`config.mk`:
```
export PLATFORM = asap7
export DESIGN_NAME = multicycle_ctrl
export DESIGN_NICKNAME = d
export VERILOG_FILES = /design/src/rtl/multicycle_ctrl_pkg.sv /design/src/rtl/multicycle_ctrl_imm_gen.sv /design/src/rtl/multicycle_ctrl.sv
export SDC_FILE = /design/constraint.sdc
export NUM_CORES = 1
export LEC_CHECK = 0
export BUFFER_PORTS_ARGS = -buffer_cell BUFx2_ASAP7_75t_R
export CAP_MARGIN = 20
export CORE_MARGIN = 1
export CORE_UTILIZATION = 52
export CORNER = WC
export DETAILED_ROUTE_END_ITERATION = 10
export HOLD_SLACK_MARGIN = 12.0
export PLACE_DENSITY = 0.87
export SETUP_SLACK_MARGIN = 2.0
export SLEW_MARGIN = 10
export SYNTH_ARGS = -nofsm -noshare
export SYNTH_HDL_FRONTEND = slang
export SYNTH_HIERARCHICAL = 1
export SYNTH_MINIMUM_KEEP_SIZE = 0
export SYNTH_SLANG_ARGS = --single-unit
```
`constraint.sdc`:
```
# times in ps, capacitances in fF
create_clock -name clk -period 640 [get_ports clk]
set_input_delay 32 -clock clk [delete_from_list [all_inputs] [get_ports clk]]
set_output_delay 32 -clock clk [all_outputs]
set_load 2 [all_outputs]
```
`src/rtl/multicycle_ctrl_pkg.sv`:
```
// Shared definitions for the multi-cycle control unit: widths, ALU op
// encodings, opcode constants, FSM states, trap causes and decode helpers.
package multicycle_ctrl_pkg;

    localparam int WORD_W           = 32;
    localparam int REG_SIZE         = 5;
    localparam int ALU_CONTROL_SIZE = 4;

    localparam logic [ALU_CONTROL_SIZE-1:0] ALU_ADD  = 4'd0;
    localparam logic [ALU_CONTROL_SIZE-1:0] ALU_SUB  = 4'd1;
    localparam logic [ALU_CONTROL_SIZE-1:0] ALU_SLL  = 4'd2;
    localparam logic [ALU_CONTROL_SIZE-1:0] ALU_SLT  = 4'd3;
    localparam logic [ALU_CONTROL_SIZE-1:0] ALU_SLTU = 4'd4;
    localparam logic [ALU_CONTROL_SIZE-1:0] ALU_XOR  = 4'd5;
    localparam logic [ALU_CONTROL_SIZE-1:0] ALU_SRL  = 4'd6;
    localparam logic [ALU_CONTROL_SIZE-1:0] ALU_SRA  = 4'd7;
    localparam logic [ALU_CONTROL_SIZE-1:0] ALU_OR   = 4'd8;
    localparam logic [ALU_CONTROL_SIZE-1:0] ALU_AND  = 4'd9;

    localparam logic [6:0] OPC_R      = 7'b0110011;
    localparam logic [6:0] OPC_I      = 7'b0010011;
    localparam logic [6:0] OPC_LOAD   = 7'b0000011;
    localparam logic [6:0] OPC_STORE  = 7'b0100011;
    localparam logic [6:0] OPC_BRANCH = 7'b1100011;

    typedef enum logic [2:0] {
        FETCH, DECODE, EXEC, MEM, WB, TRAP
    } state_e;

    typedef enum logic [1:0] {
        CAUSE_NONE    = 2'd0,
        CAUSE_ILLEGAL = 2'd1,
        CAUSE_IMEM    = 2'd2,
        CAUSE_DMEM    = 2'd3
    } trap_cause_e;

    typedef enum logic [2:0] {
        CLS_R, CLS_I, CLS_LOAD, CLS_STORE, CLS_BRANCH, CLS_ILLEGAL
    } instr_class_e;

    // Only beq/bne are supported branches; every other funct3 is illegal.
    function automatic instr_class_e classify(input logic [6:0] opcode,
                                              input logic [2:0] funct3);
        instr_class_e cls;
        cls = CLS_ILLEGAL;
        case (opcode)
            OPC_R:      cls = CLS_R;
            OPC_I:      cls = CLS_I;
            OPC_LOAD:   cls = CLS_LOAD;
            OPC_STORE:  cls = CLS_STORE;
            OPC_BRANCH: if (funct3 == 3'b000 || funct3 == 3'b001) cls = CLS_BRANCH;
            default:    cls = CLS_ILLEGAL;
        endcase
        return cls;
    endfunction

    // funct7[5] selects SUB only for R-type; for both R and I it picks SRA over SRL.
    function automatic logic [ALU_CONTROL_SIZE-1:0] alu_op(input logic       is_r,
                                                           input logic [2:0] funct3,
                                                           input logic       funct7_5);
        logic [ALU_CONTROL_SIZE-1:0] op;
        case (funct3)
            3'b000:  op = (is_r && funct7_5) ? ALU_SUB : ALU_ADD;
            3'b001:  op = ALU_SLL;
            3'b010:  op = ALU_SLT;
            3'b011:  op = ALU_SLTU;
            3'b100:  op = ALU_XOR;
            3'b101:  op = funct7_5 ? ALU_SRA : ALU_SRL;
            3'b110:  op = ALU_OR;
            default: op = ALU_AND;
        endcase
        return op;
    endfunction

endpackage

```
`src/rtl/multicycle_ctrl_imm_gen.sv`:
```
// Immediate generator: sign-extends the I, S or B immediate of the
// instruction register, chosen by opcode. R-type yields zero.
module multicycle_ctrl_imm_gen
    import multicycle_ctrl_pkg::*;
(
    input  logic [11:0]       ir_upper,   // IR[31:20]
    input  logic [11:0]       ir_lower,   // IR[11:0]
    output logic [WORD_W-1:0] imm32
);

    // Format select from the opcode held in the low IR bits.
    always_comb begin
        imm32 = '0;
        case (ir_lower[6:0])
            OPC_I, OPC_LOAD: imm32 = {{20{ir_upper[11]}}, ir_upper};
            OPC_STORE:       imm32 = {{20{ir_upper[11]}}, ir_upper[11:5], ir_lower[11:7]};
            OPC_BRANCH:      imm32 = {{19{ir_upper[11]}}, ir_upper[11], ir_lower[7],
                                      ir_upper[10:5], ir_lower[11:8], 1'b0};
            default:         imm32 = '0;
        endcase
    end

endmodule

```
`src/rtl/multicycle_ctrl.sv`:
```
// Multi-cycle control FSM: FETCH -> DECODE -> EXEC -> (MEM) -> (WB), one
// instruction at a time, with req/ack memory handshakes, wait-limit
// timeouts and a sticky trap state that only reset leaves.
module multicycle_ctrl
    import multicycle_ctrl_pkg::*;
#(
    parameter int              WAIT_LIMIT = 16,
    parameter logic [WORD_W-1:0] RESET_IR = 32'h0000_0013
)(
    input  logic                        clk,
    input  logic                        reset,
    input  logic [WORD_W-1:0]           instr,
    output logic                        imemReq,
    input  logic                        imemAck,
    output logic                        dmemReq,
    input  logic                        dmemAck,
    input  logic                        zero,
    output logic [REG_SIZE-1:0]         rs1,
    output logic [REG_SIZE-1:0]         rs2,
    output logic [REG_SIZE-1:0]         rd,
    output logic [WORD_W-1:0]           imm32,
    output logic [ALU_CONTROL_SIZE-1:0] ALUControl,
    output logic                        ALUSrc,
    output logic                        regWrite,
    output logic                        memWrite,
    output logic                        memToReg,
    output logic                        pcWrite,
    output logic                        pcSrc,
    output logic                        trap,
    output logic [1:0]                  trapCause,
    output logic [31:0]                 instret
);

    localparam int                WAIT_W   = $clog2(WAIT_LIMIT + 1);
    localparam logic [WAIT_W-1:0] WAIT_MAX = WAIT_W'(WAIT_LIMIT);

    state_e             state_q, state_d;
    logic [WORD_W-1:0]  ir_q, ir_d;
    logic [WAIT_W-1:0]  wait_q, wait_d, wait_inc;
    trap_cause_e        cause_q, cause_d;
    logic [31:0]        instret_q, instret_d;
    instr_class_e       cls;

    assign cls       = classify(ir_q[6:0], ir_q[14:12]);
    assign wait_inc  = wait_q + 1'b1;
    assign rs1       = ir_q[19:15];
    assign rs2       = ir_q[24:20];
    assign rd        = ir_q[11:7];
    assign trap      = (state_q == TRAP);
    assign trapCause = cause_q;
    assign instret   = instret_q;

    multicycle_ctrl_imm_gen u_imm_gen (
        .ir_upper (ir_q[31:20]),
        .ir_lower (ir_q[11:0]),
        .imm32    (imm32)
    );

    // State, IR, wait counter, trap cause and retire counter.
    always_ff @(posedge clk) begin
        if (reset) begin
            state_q   <= FETCH;
            ir_q      <= RESET_IR;
            wait_q    <= '0;
            cause_q   <= CAUSE_NONE;
            instret_q <= '0;
        end else begin
            state_q   <= state_d;
            ir_q      <= ir_d;
            wait_q    <= wait_d;
            cause_q   <= cause_d;
            instret_q <= instret_d;
        end
    end

    // Next state and all datapath strobes; operand selects are held from EXEC to retire.
    always_comb begin
        state_d    = state_q;
        ir_d       = ir_q;
        wait_d     = wait_q;
        cause_d    = cause_q;
        imemReq    = 1'b0;
        dmemReq    = 1'b0;
        regWrite   = 1'b0;
        memWrite   = 1'b0;
        memToReg   = 1'b0;
        pcWrite    = 1'b0;
        pcSrc      = 1'b0;
        ALUSrc     = 1'b0;
        ALUControl = ALU_ADD;

        if (state_q == EXEC || state_q == MEM || state_q == WB) begin
            ALUSrc = (cls != CLS_R) && (cls != CLS_BRANCH);
            case (cls)
                CLS_BRANCH:          ALUControl = ALU_SUB;
                CLS_LOAD, CLS_STORE: ALUControl = ALU_ADD;
                default:             ALUControl = alu_op(cls == CLS_R, ir_q[14:12], ir_q[30]);
            endcase
        end

        case (state_q)
            FETCH: begin
                imemReq = 1'b1;
                if (imemAck) begin
                    ir_d    = instr;
                    state_d = DECODE;
                end else if (wait_inc == WAIT_MAX) begin
                    state_d = TRAP;
                    cause_d = CAUSE_IMEM;
                end else begin
                    wait_d = wait_inc;
                end
            end
            DECODE: begin
                if (cls == CLS_ILLEGAL) begin
                    state_d = TRAP;
                    cause_d = CAUSE_ILLEGAL;
                end else begin
                    state_d = EXEC;
                end
            end
            EXEC: begin
                case (cls)
                    CLS_BRANCH: begin
                        pcSrc   = zero ^ ir_q[12];
                        pcWrite = 1'b1;
                        state_d = FETCH;
                        wait_d  = '0;
                    end
                    CLS_LOAD, CLS_STORE: begin
                        state_d = MEM;
                        wait_d  = '0;
                    end
                    default: state_d = WB;
                endcase
            end
            MEM: begin
                dmemReq  = 1'b1;
                memWrite = (cls == CLS_STORE);
                if (dmemAck) begin
                    if (cls == CLS_STORE) begin
                        pcWrite = 1'b1;
                        state_d = FETCH;
                        wait_d  = '0;
                    end else begin
                        state_d = WB;
                    end
                end else if (wait_inc == WAIT_MAX) begin
                    state_d = TRAP;
                    cause_d = CAUSE_DMEM;
                end else begin
                    wait_d = wait_inc;
                end
            end
            WB: begin
                regWrite = (ir_q[11:7] != '0);
                memToReg = (cls == CLS_LOAD);
                pcWrite  = 1'b1;
                state_d  = FETCH;
                wait_d   = '0;
            end
            TRAP: begin
                state_d = TRAP;
            end
            default: state_d = FETCH;
        endcase

        instret_d = pcWrite ? instret_q + 32'd1 : instret_q;
    end

endmodule
```
== Word-level counts from Yosys, hierarchy flattened ==
Cells that the tools add are included.

* Add/subtract/negate cells: 2
* Equality and inequality tests: 29
* Bitwise gates (word level): 1
* Reductions and logical operators: 18
* Mux-type cells: 39

{| class="wikitable"
|+ Operators by type and width
! operator !! number
|-
| one-hot mux 32 bit (3 select lines) || 1
|-
| adder 32 x 1 -> 32 bit, second input constant || 1
|-
| one-hot mux 3 bit (5 select lines) || 2
|-
| one-hot mux 4 bit (7 select lines) || 1
|-
| 2-to-1 mux 5 bit || 5
|-
| equality test 3 bit, second input constant || 7
|-
| one-hot mux 5 bit (4 select lines) || 1
|-
| equality test 3 x 2 -> 1 bit, second input constant || 6
|-
| 2-to-1 mux 3 bit || 5
|-
| equality test 7 x 6 -> 1 bit, second input constant || 2
|-
| 2-to-1 mux 1 bit || 14
|-
| 2-to-1 mux 2 bit || 5
|-
| inequality test 2 bit, second input constant || 5
|-
| logical NOT 3 bit || 3
|-
| one-hot mux 4 bit (2 select lines) || 1
|-
| equality test 7 x 2 -> 1 bit, second input constant || 1
|-
| equality test 7 x 5 -> 1 bit, second input constant || 1
|-
| equality test 7 bit, second input constant || 1
|-
| equality test 3 x 1 -> 1 bit, second input constant || 2
|-
| one-hot mux 2 bit (3 select lines) || 1
|-
| one-hot mux 3 bit (2 select lines) || 1
|-
| AND reduction 6 bit || 1
|-
| nonzero test 3 bit || 2
|-
| adder 5 x 1 -> 5 bit, second input constant || 1
|-
| other kinds (15) || 19
|}

* Output and inout port bits: 94
* Bits in registers: 74
* Word-level logic and storage cells: 94
* Input port bits: 37

== Depth between registers and ports, before layout ==
Gate-level depths: netlist of the first run.

* Word-level depth: 10
* Mapped depth: 9
* Gate-level depth less buffers: 7

== By module ==
The synthesis of the first run kept the hierarchy.

{| class="wikitable"
|+ Modules (own cells, without submodules)
! module !! cells each !! instances !! seq. area each (µm²) !! area each (µm²)
|-
| multicycle_ctrl || 537 || 1 || 21.578 || 62.942
|-
| multicycle_ctrl_imm_gen || 45 || 1 || 0.000 || 4.476
|}

== Worst setup path after synthesis of the first run ==
No wires, ideal clock.

* Kind: register to register
* From: register state_q[2]
* To: register instret_q[2], in the netlist instret[2]
* Path slack: 177.6 ps
* Period minus slack after synthesis: 462.4 ps
* Path buffers: 1
* Cell stages (with the launch flop): 9
* Arrival: 435.1 ps
* Cells stage by stage: DFFHQNx1 -> INVx1 -> OR3x1 -> OR4x2 -> AND2x4 -> INVx2 -> AO21x1 -> OA211x2 -> BUFx3

* Longest elaborated chain between the ends: 2
* Elaborated cells between the ends (all ways): 4
* Classes of those cells: eq/ne: 3; mux: 1

{| class="wikitable"
|+ Ends and longest elaborated chain
! what !! line !! RTL
|-
| from (decl) || multicycle_ctrl.sv:37 || <nowiki>state_e state_q, state_d;</nowiki>
|-
| from (signal assigned) || multicycle_ctrl.sv:68 || <nowiki>state_q <= state_d;</nowiki>
|-
| equality test 3 bit / equality test 3 x 2 -> 1 bit (equally long branches) || multicycle_ctrl.sv:101 || <nowiki>case (state_q)</nowiki>
|-
| one-hot mux 1 bit (3 select lines) (*) || multicycle_ctrl.sv:101 ||
|-
| via pcWrite || multicycle_ctrl.sv:27 || <nowiki>output logic pcWrite,</nowiki>
|-
| to (signal assigned) || multicycle_ctrl.sv:72 || <nowiki>instret_q <= instret_d;</nowiki>
|-
| to (decl) || multicycle_ctrl.sv:41 || <nowiki>logic [31:0] instret_q, instret_d;</nowiki>
|}

The timed path passes the listed nets; every way through them passes the cells marked *.
A chain may end at the register's enable or synchronous reset.

== Worst setup path after layout of the first run ==
* From: register state_q[0]
* To: output port pcWrite

* Longest elaborated chain between the ends: 2
* Elaborated cells between the ends (all ways): 4
* Classes of those cells: eq/ne: 3; mux: 1

{| class="wikitable"
|+ Ends and longest elaborated chain
! what !! line
|-
| equality test 3 bit / equality test 3 x 2 -> 1 bit (equally long branches) || multicycle_ctrl.sv:101
|-
| one-hot mux 1 bit (3 select lines) (*) || multicycle_ctrl.sv:101
|-
| to (decl) || multicycle_ctrl.sv:27
|}

Mark *: on every way between the ends. The rest lies on a longest branch, timed or not.

==> flow_summary.toml, run 1 <==
[die]
die_w_um = 13.39
dieArea_um2 = 179.2
die_h_um = 13.39
core.rowCount = 41
initial_core_util = 0.5370
pin_count = 131
coreArea_um2 = 125.5

[logic_synthesis]
yosysSeqAreaShare = 0.3201
yosysTopAreaCellShare = 0.3201
synth_area_leader_cell = "DFFHQNx1"
syn_area_per_cell_um2 = 0.1158
ys_types = 39
post-synth-top-count-cell = "BUFx2"
ys.flop_type = "DFFHQNx1"
syn-num-nets = 619
ys_seq_elements = 74
syn_inst = 582
yosys-top-cells-area = "DFFHQNx1 (32%), BUFx2 (9.2%), OA211x2 (6.1%)"
async_flop_share = 0
yosysWarnings = 33
syn-cell-area_um2 = 67.42
yosys-top-cells-count = "BUFx2 (85), INVx1 (76), DFFHQNx1 (74), NAND2x1 (46), OR3x1 (39)"

[global_routing]
grt_pass1_wl_um = 2354
grt_pass1_vias = 5114
grt_overflow = 0
grt_max_degree = 59
track_usage = 0.1006

[sta]
setup_violations = 0
clock.fmax_mhz = 1685
drv_slew = 0
fin_crit_ps = 593.5
setup_tns_ps = 0
rsz0062_at_grt = "no"
fin_crit_sh = 0.9273
hold_viol_final = 0
clock_skew_ps = 7.411
holdWs_ps = 17.97
slew_headroom = 0.5095
tightest_slew_ps = 157.0

[hold_path]
hp-class = "in2reg"
min_path_cells = 3

[clock_tree]
clk_path_buf_depth = 2
cts_tree = "built"
numCtsBuffers = 9
clk_pin_slew_ps = 40
cts_num_sinks = 74
cts_setup_buffers = 0
clockRootBuffer = "BUFx4"
clock_latency_ps = 96
h-tree-depth = 3

[placement]
gp_congestion = 0.5545
placement.cell_area_um2 = 71.76
dp_hpwl_um = 1042
post-place-cells = 698
port_buffers = 130

[final_layout]
fillers = 587
antenna_cells = 0
nNetsFinal = 729
area_delta_synth_final_pct = 17.63
design_area_um2 = 79.30
utilization = 0.6317
drive_gt1_frac = 0.4591
instances_no_fill = 779

[setup_path]
critical_path_class = "reg2out"
slowest_delay_ps = 141
crit_required_ps = 608
cp_top_family = "simple AND/OR/NAND/NOR gates"
end_kind = "output port"
startpoint_type = "flip-flop"
path_buf_inv = 3
path_cells = "INVx5 -> OR3x1 -> OR4x2 -> AND2x4 -> INVx2 -> BUFx2"
cp_num_cells = 6
arrival_ps = 561
slowest_stage = "DFFHQNx1"
critPathMaxFanout = 11
r2r_cells = 6
r2r_slack_ps = 115

[routing]
finalWirelength_um = 1470
drt_pre_antenna_iters = 3
detailroute.wirelength.m3_um = 702
viasPerCell = 7.037
post-route-drc-count = 0
wl_per_cell_um = 1.887
ant_nets = 0
vias = 5482
wl_m4_um = 198
wl_m2_um = 518
dr.first_iter.drc_count = 121

[job]
cap_violations = 0

[power]
p_per_area_nw_per_um2 = 5295
cellLeakagePower_uw = 1.054
peakVddDrop_uv = 2074

[outcome]
status = "finished, final reports clean"
placed cells by master (no fill, tap or decap), drive strengths merged, types with 3 or more instances in the layout:
master  netlist  final
BUF          99    210
INV          80     83
DFFHQN       74     74
NAND2        46     46
OR3          39     39
OA211        35     35
AO21         32     32
AND3         30     30
OA21         22     22
AND2         19     19
OAI21        17     17
XNOR2        13     13
AND4         12     12
OR4          12     12
AOI21         9      9
NOR2          8      8
OR2           7      7
OR5           6      6
AO22          5      5
NOR3          4      4
AND5          4      4
AOI221        3      3
where the power goes:
group          internal [µW]  total, µW  leakage, µW  switching (µW)
clock network           50.0       94.5       0.0439            44.4
logic                   79.1        171        0.812            91.0
registers                136        154        0.198            18.6
stage by stage:
stage | total power, µW | setup slack, ps
finish | 419.9 | 46.54
global route | 433.5 | 24.39
CTS | 417.7 | 29.91
detailed placement | 321.8 | 128.6
global placement | 319.9 | 138.9
floorplan | 316.7 | 177.6
layout make-up:
| cell class | count | area (µm²) | area share |
|---|---|---|---|
| Multi-Input combinational cell | 329 | 34.41 | 0.4339 |
| Sequential cell | 74 | 21.59 | 0.2723 |
| Tap cell | 82 | 2.391 | 0.03015 |
| Clock inverter | 4 | 0.6415 | 0.008090 |
| Inverter | 80 | 3.616 | 0.04560 |
| Clock buffer | 12 | 1.910 | 0.02409 |
| Timing Repair Buffer | 198 | 14.74 | 0.1859 |
path summary, 6_finish.rpt:
path | startpoint | to
setup / recovery | state_q[0] | pcWrite
hold / removal | reset | trapCause[0]
setup reg to reg | state_q[1] | instret[5]
hold reg to reg | wait_q[3] | wait_q[3]
state kept, by name, indices dropped and copies added (netlist names):
signal / cells
instret: 32
ir_q: 32
wait_q: 5
state_q: 3
trapCause: 2
per-layer routing:
metal / part of all wire / vias to the layer above / track usage
M5: 0.035 / 0 / 0.03517
M3: 0.48 / 430 / 0.1972
M2: 0.35 / 2868 / 0.2141
M4: 0.13 / 66 / 0.04704
M6: 0 / 0 / 0
M1: - / 2118 / -
M7: 0 / - / 0
logic make-up after synthesis:
logic type                synth area share
AOI/OAI and AO/OA                   0.2147
xor gates and xnor gates           0.03201
buffers and inverters               0.1696
DFF                                 0.3201
and+or+nand+nor                     0.2636
worst min-delay path, cell delays in order:
cell     delay, ps
BUFx2           19
BUFx2           61
AOI21x1         25
what timing repair did:
item / in CTS / in global routing
resized for setup: 0 / 1
setup endpoints to repair: 0 / 20
hold endpoints to repair: 42 / 0
hold buffers: 63 / 0
Note: power is estimated with default switching activity, not from simulation.
==> run 2, diff against run 1 <==
--- a/config.mk
+++ b/config.mk
@@ -10,6 +10,7 @@
 export CORE_MARGIN = 1
 export CORE_UTILIZATION = 52
 export CORNER = WC
+export CTS_BUF_LIST = BUFx8_ASAP7_75t_R
 export DETAILED_ROUTE_END_ITERATION = 10
 export HOLD_SLACK_MARGIN = 12.0
 export PLACE_DENSITY = 0.87
==> run 2 against run 1 <==
First-iteration DRC count grew 9.9%. Fmax rose by 0.18%. Global-route usage is 0.44 points lower. Routed wire length shrank 4.2%. Combinational power barely moved. Total power fell by 1.3%. Die area stayed put. Critical endpoint is now imm32[31]. Largest power group unchanged.
==> flow_summary.toml, run 2 (synthesized netlist as in run 1, its figures left out) <==
[outcome]
status = "finished, final reports clean"

[final_layout]
seqCellArea_um2 = 21.58
design_area_um2 = 76.91
utilization = 0.6127
layout_common_cells = "BUFx2 (161), INVx1 (75), DFFHQNx1 (74)"
drive_gt1_frac = 0.4299
multi_input_area_um2 = 34.41
area_delta_synth_final_pct = 14.08
fillers = 592
antenna_cells = 0
nNetsFinal = 695
final_common_cell = "BUFx2"

[clock_tree]
h-tree-depth = 3
clk_path_buf_depth = 2
post_cts_resized = 0
cts_num_sinks = 74
cts_tree = "built"
clockRootBuffer = "BUFx8"
numCtsBuffers = 9
clock_latency_ps = 78
clk_pin_slew_ps = 25

[setup_path]
crit_required_ps = 608
arrival_ps = 560
r2r_slack_ps = 123
critical_path_class = "reg2out"
r2r_cells = 6
regToRegStartpoint = "state_q[0]"
reg2reg_to = "instret[13]"
startpoint_type = "flip-flop"
end_kind = "output port"
critPathMaxFanout = 20
crit_path_start = "ir_q[6]"

[hold_path]
hp-class = "in2reg"
whs_endpoint = "trapCause[0]"
hold_start = "reset"
min_path_cells = 2

[die]
core.rowCount = 41
dieArea_um2 = 179.2
initial_core_util = 0.5370
coreArea_um2 = 125.5
die_w_um = 13.39
pin_count = 131
die_h_um = 13.39

[sta]
fin_crit_sh = 0.9257
holdWs_ps = 16.77
hold_viol_final = 0
fin_crit_ps = 592.4
drv_slew = 0
rsz0062_at_grt = "no"
clock.fmax_mhz = 1688
setup_tns_ps = 0
slew_headroom = 0.5107
tightest_slew_ps = 156.6
setup_violations = 0
clock_skew_ps = 4.969

[placement]
port_buffers = 130
placement.cell_area_um2 = 71.76
gp_congestion = 0.5545
dp_hpwl_um = 1042

[routing]
vias = 5277
post-route-drc-count = 0
ant_nets = 0
viasPerCell = 7.083
wl_per_cell_um = 1.890
dr.first_iter.drc_count = 133
drt_pre_antenna_iters = 3
finalWirelength_um = 1408

[global_routing]
grt_overflow = 0
grt_pass1_wl_um = 2263
track_usage = 0.09622
grt_pass1_vias = 4953
grt_max_degree = 59

[power]
cellLeakagePower_uw = 1.023
peakVddDrop_uv = 2156
p_per_area_nw_per_um2 = 5388

[job]
cap_violations = 0
## run 2: cell type report
class / instances / share of cell area
inverter: 80 / 0.04701
clock inverter: 6 / 0.01062
tap: 82 / 0.03109
sequential: 74 / 0.2806
multi-input combinational: 329 / 0.4474
timing repair buffer: 164 / 0.1606
clock buffer: 10 / 0.02275
## run 2: worst max path at each step
stage / end / slack (ps) / cells after the start
6_report: imm32[31] / 48 / 5
5_1_grt: imm32[31] / 26 / 5
4_1_cts: imm32[31] / 54 / 5
3_5_place_dp: instret[13] / 129 / 6
2_1_floorplan: instret[2] / 178 / 8
3_3_place_gp: instret[5] / 139 / 6
## run 2: report_power, final
part	internal [µW]	leakage [µW]	total [µW]	switching [µW]
logic	77.2	0.782	168	89.8
clock network	46.2	0.0431	91.6	45.4
registers	136	0.198	155	18.5
## run 2: per-stage QoR
stage                     power, µW  cells  setup slack (ps)
final                         414.4    745             47.58
after global routing          427.9    745             26.11
after CTS                     413.5    743             53.83
after detailed placement      321.8    698             128.6
after global placement        319.9    698             138.9
after floorplan               316.7    582             177.6
## run 2: repair_timing
item / 4_1_cts / 5_1_grt
hold buffers: 29 / 0
setup buffers: 0 / 0
endpoints found under the hold margin: 29 / 0
## run 2: metal layers
| layer | wire length [µm] | share of wire | track usage |
|---|---|---|---|
| M6 | 0 | 0 | 0 |
| M3 | 658 | 0.47 | 0.1854 |
| M5 | 50 | 0.036 | 0.03330 |
| M7 | 0 | 0 | 0 |
| M2 | 500 | 0.36 | 0.2045 |
| M4 | 198 | 0.14 | 0.04971 |
## run 2: worst max-delay path, stage by stage (launching register included)
cell and delay, ps:
DFFHQNx1 134, INVx1 73, INVx1 46, AND5x2 87, OA21x2 84, BUFx2 54
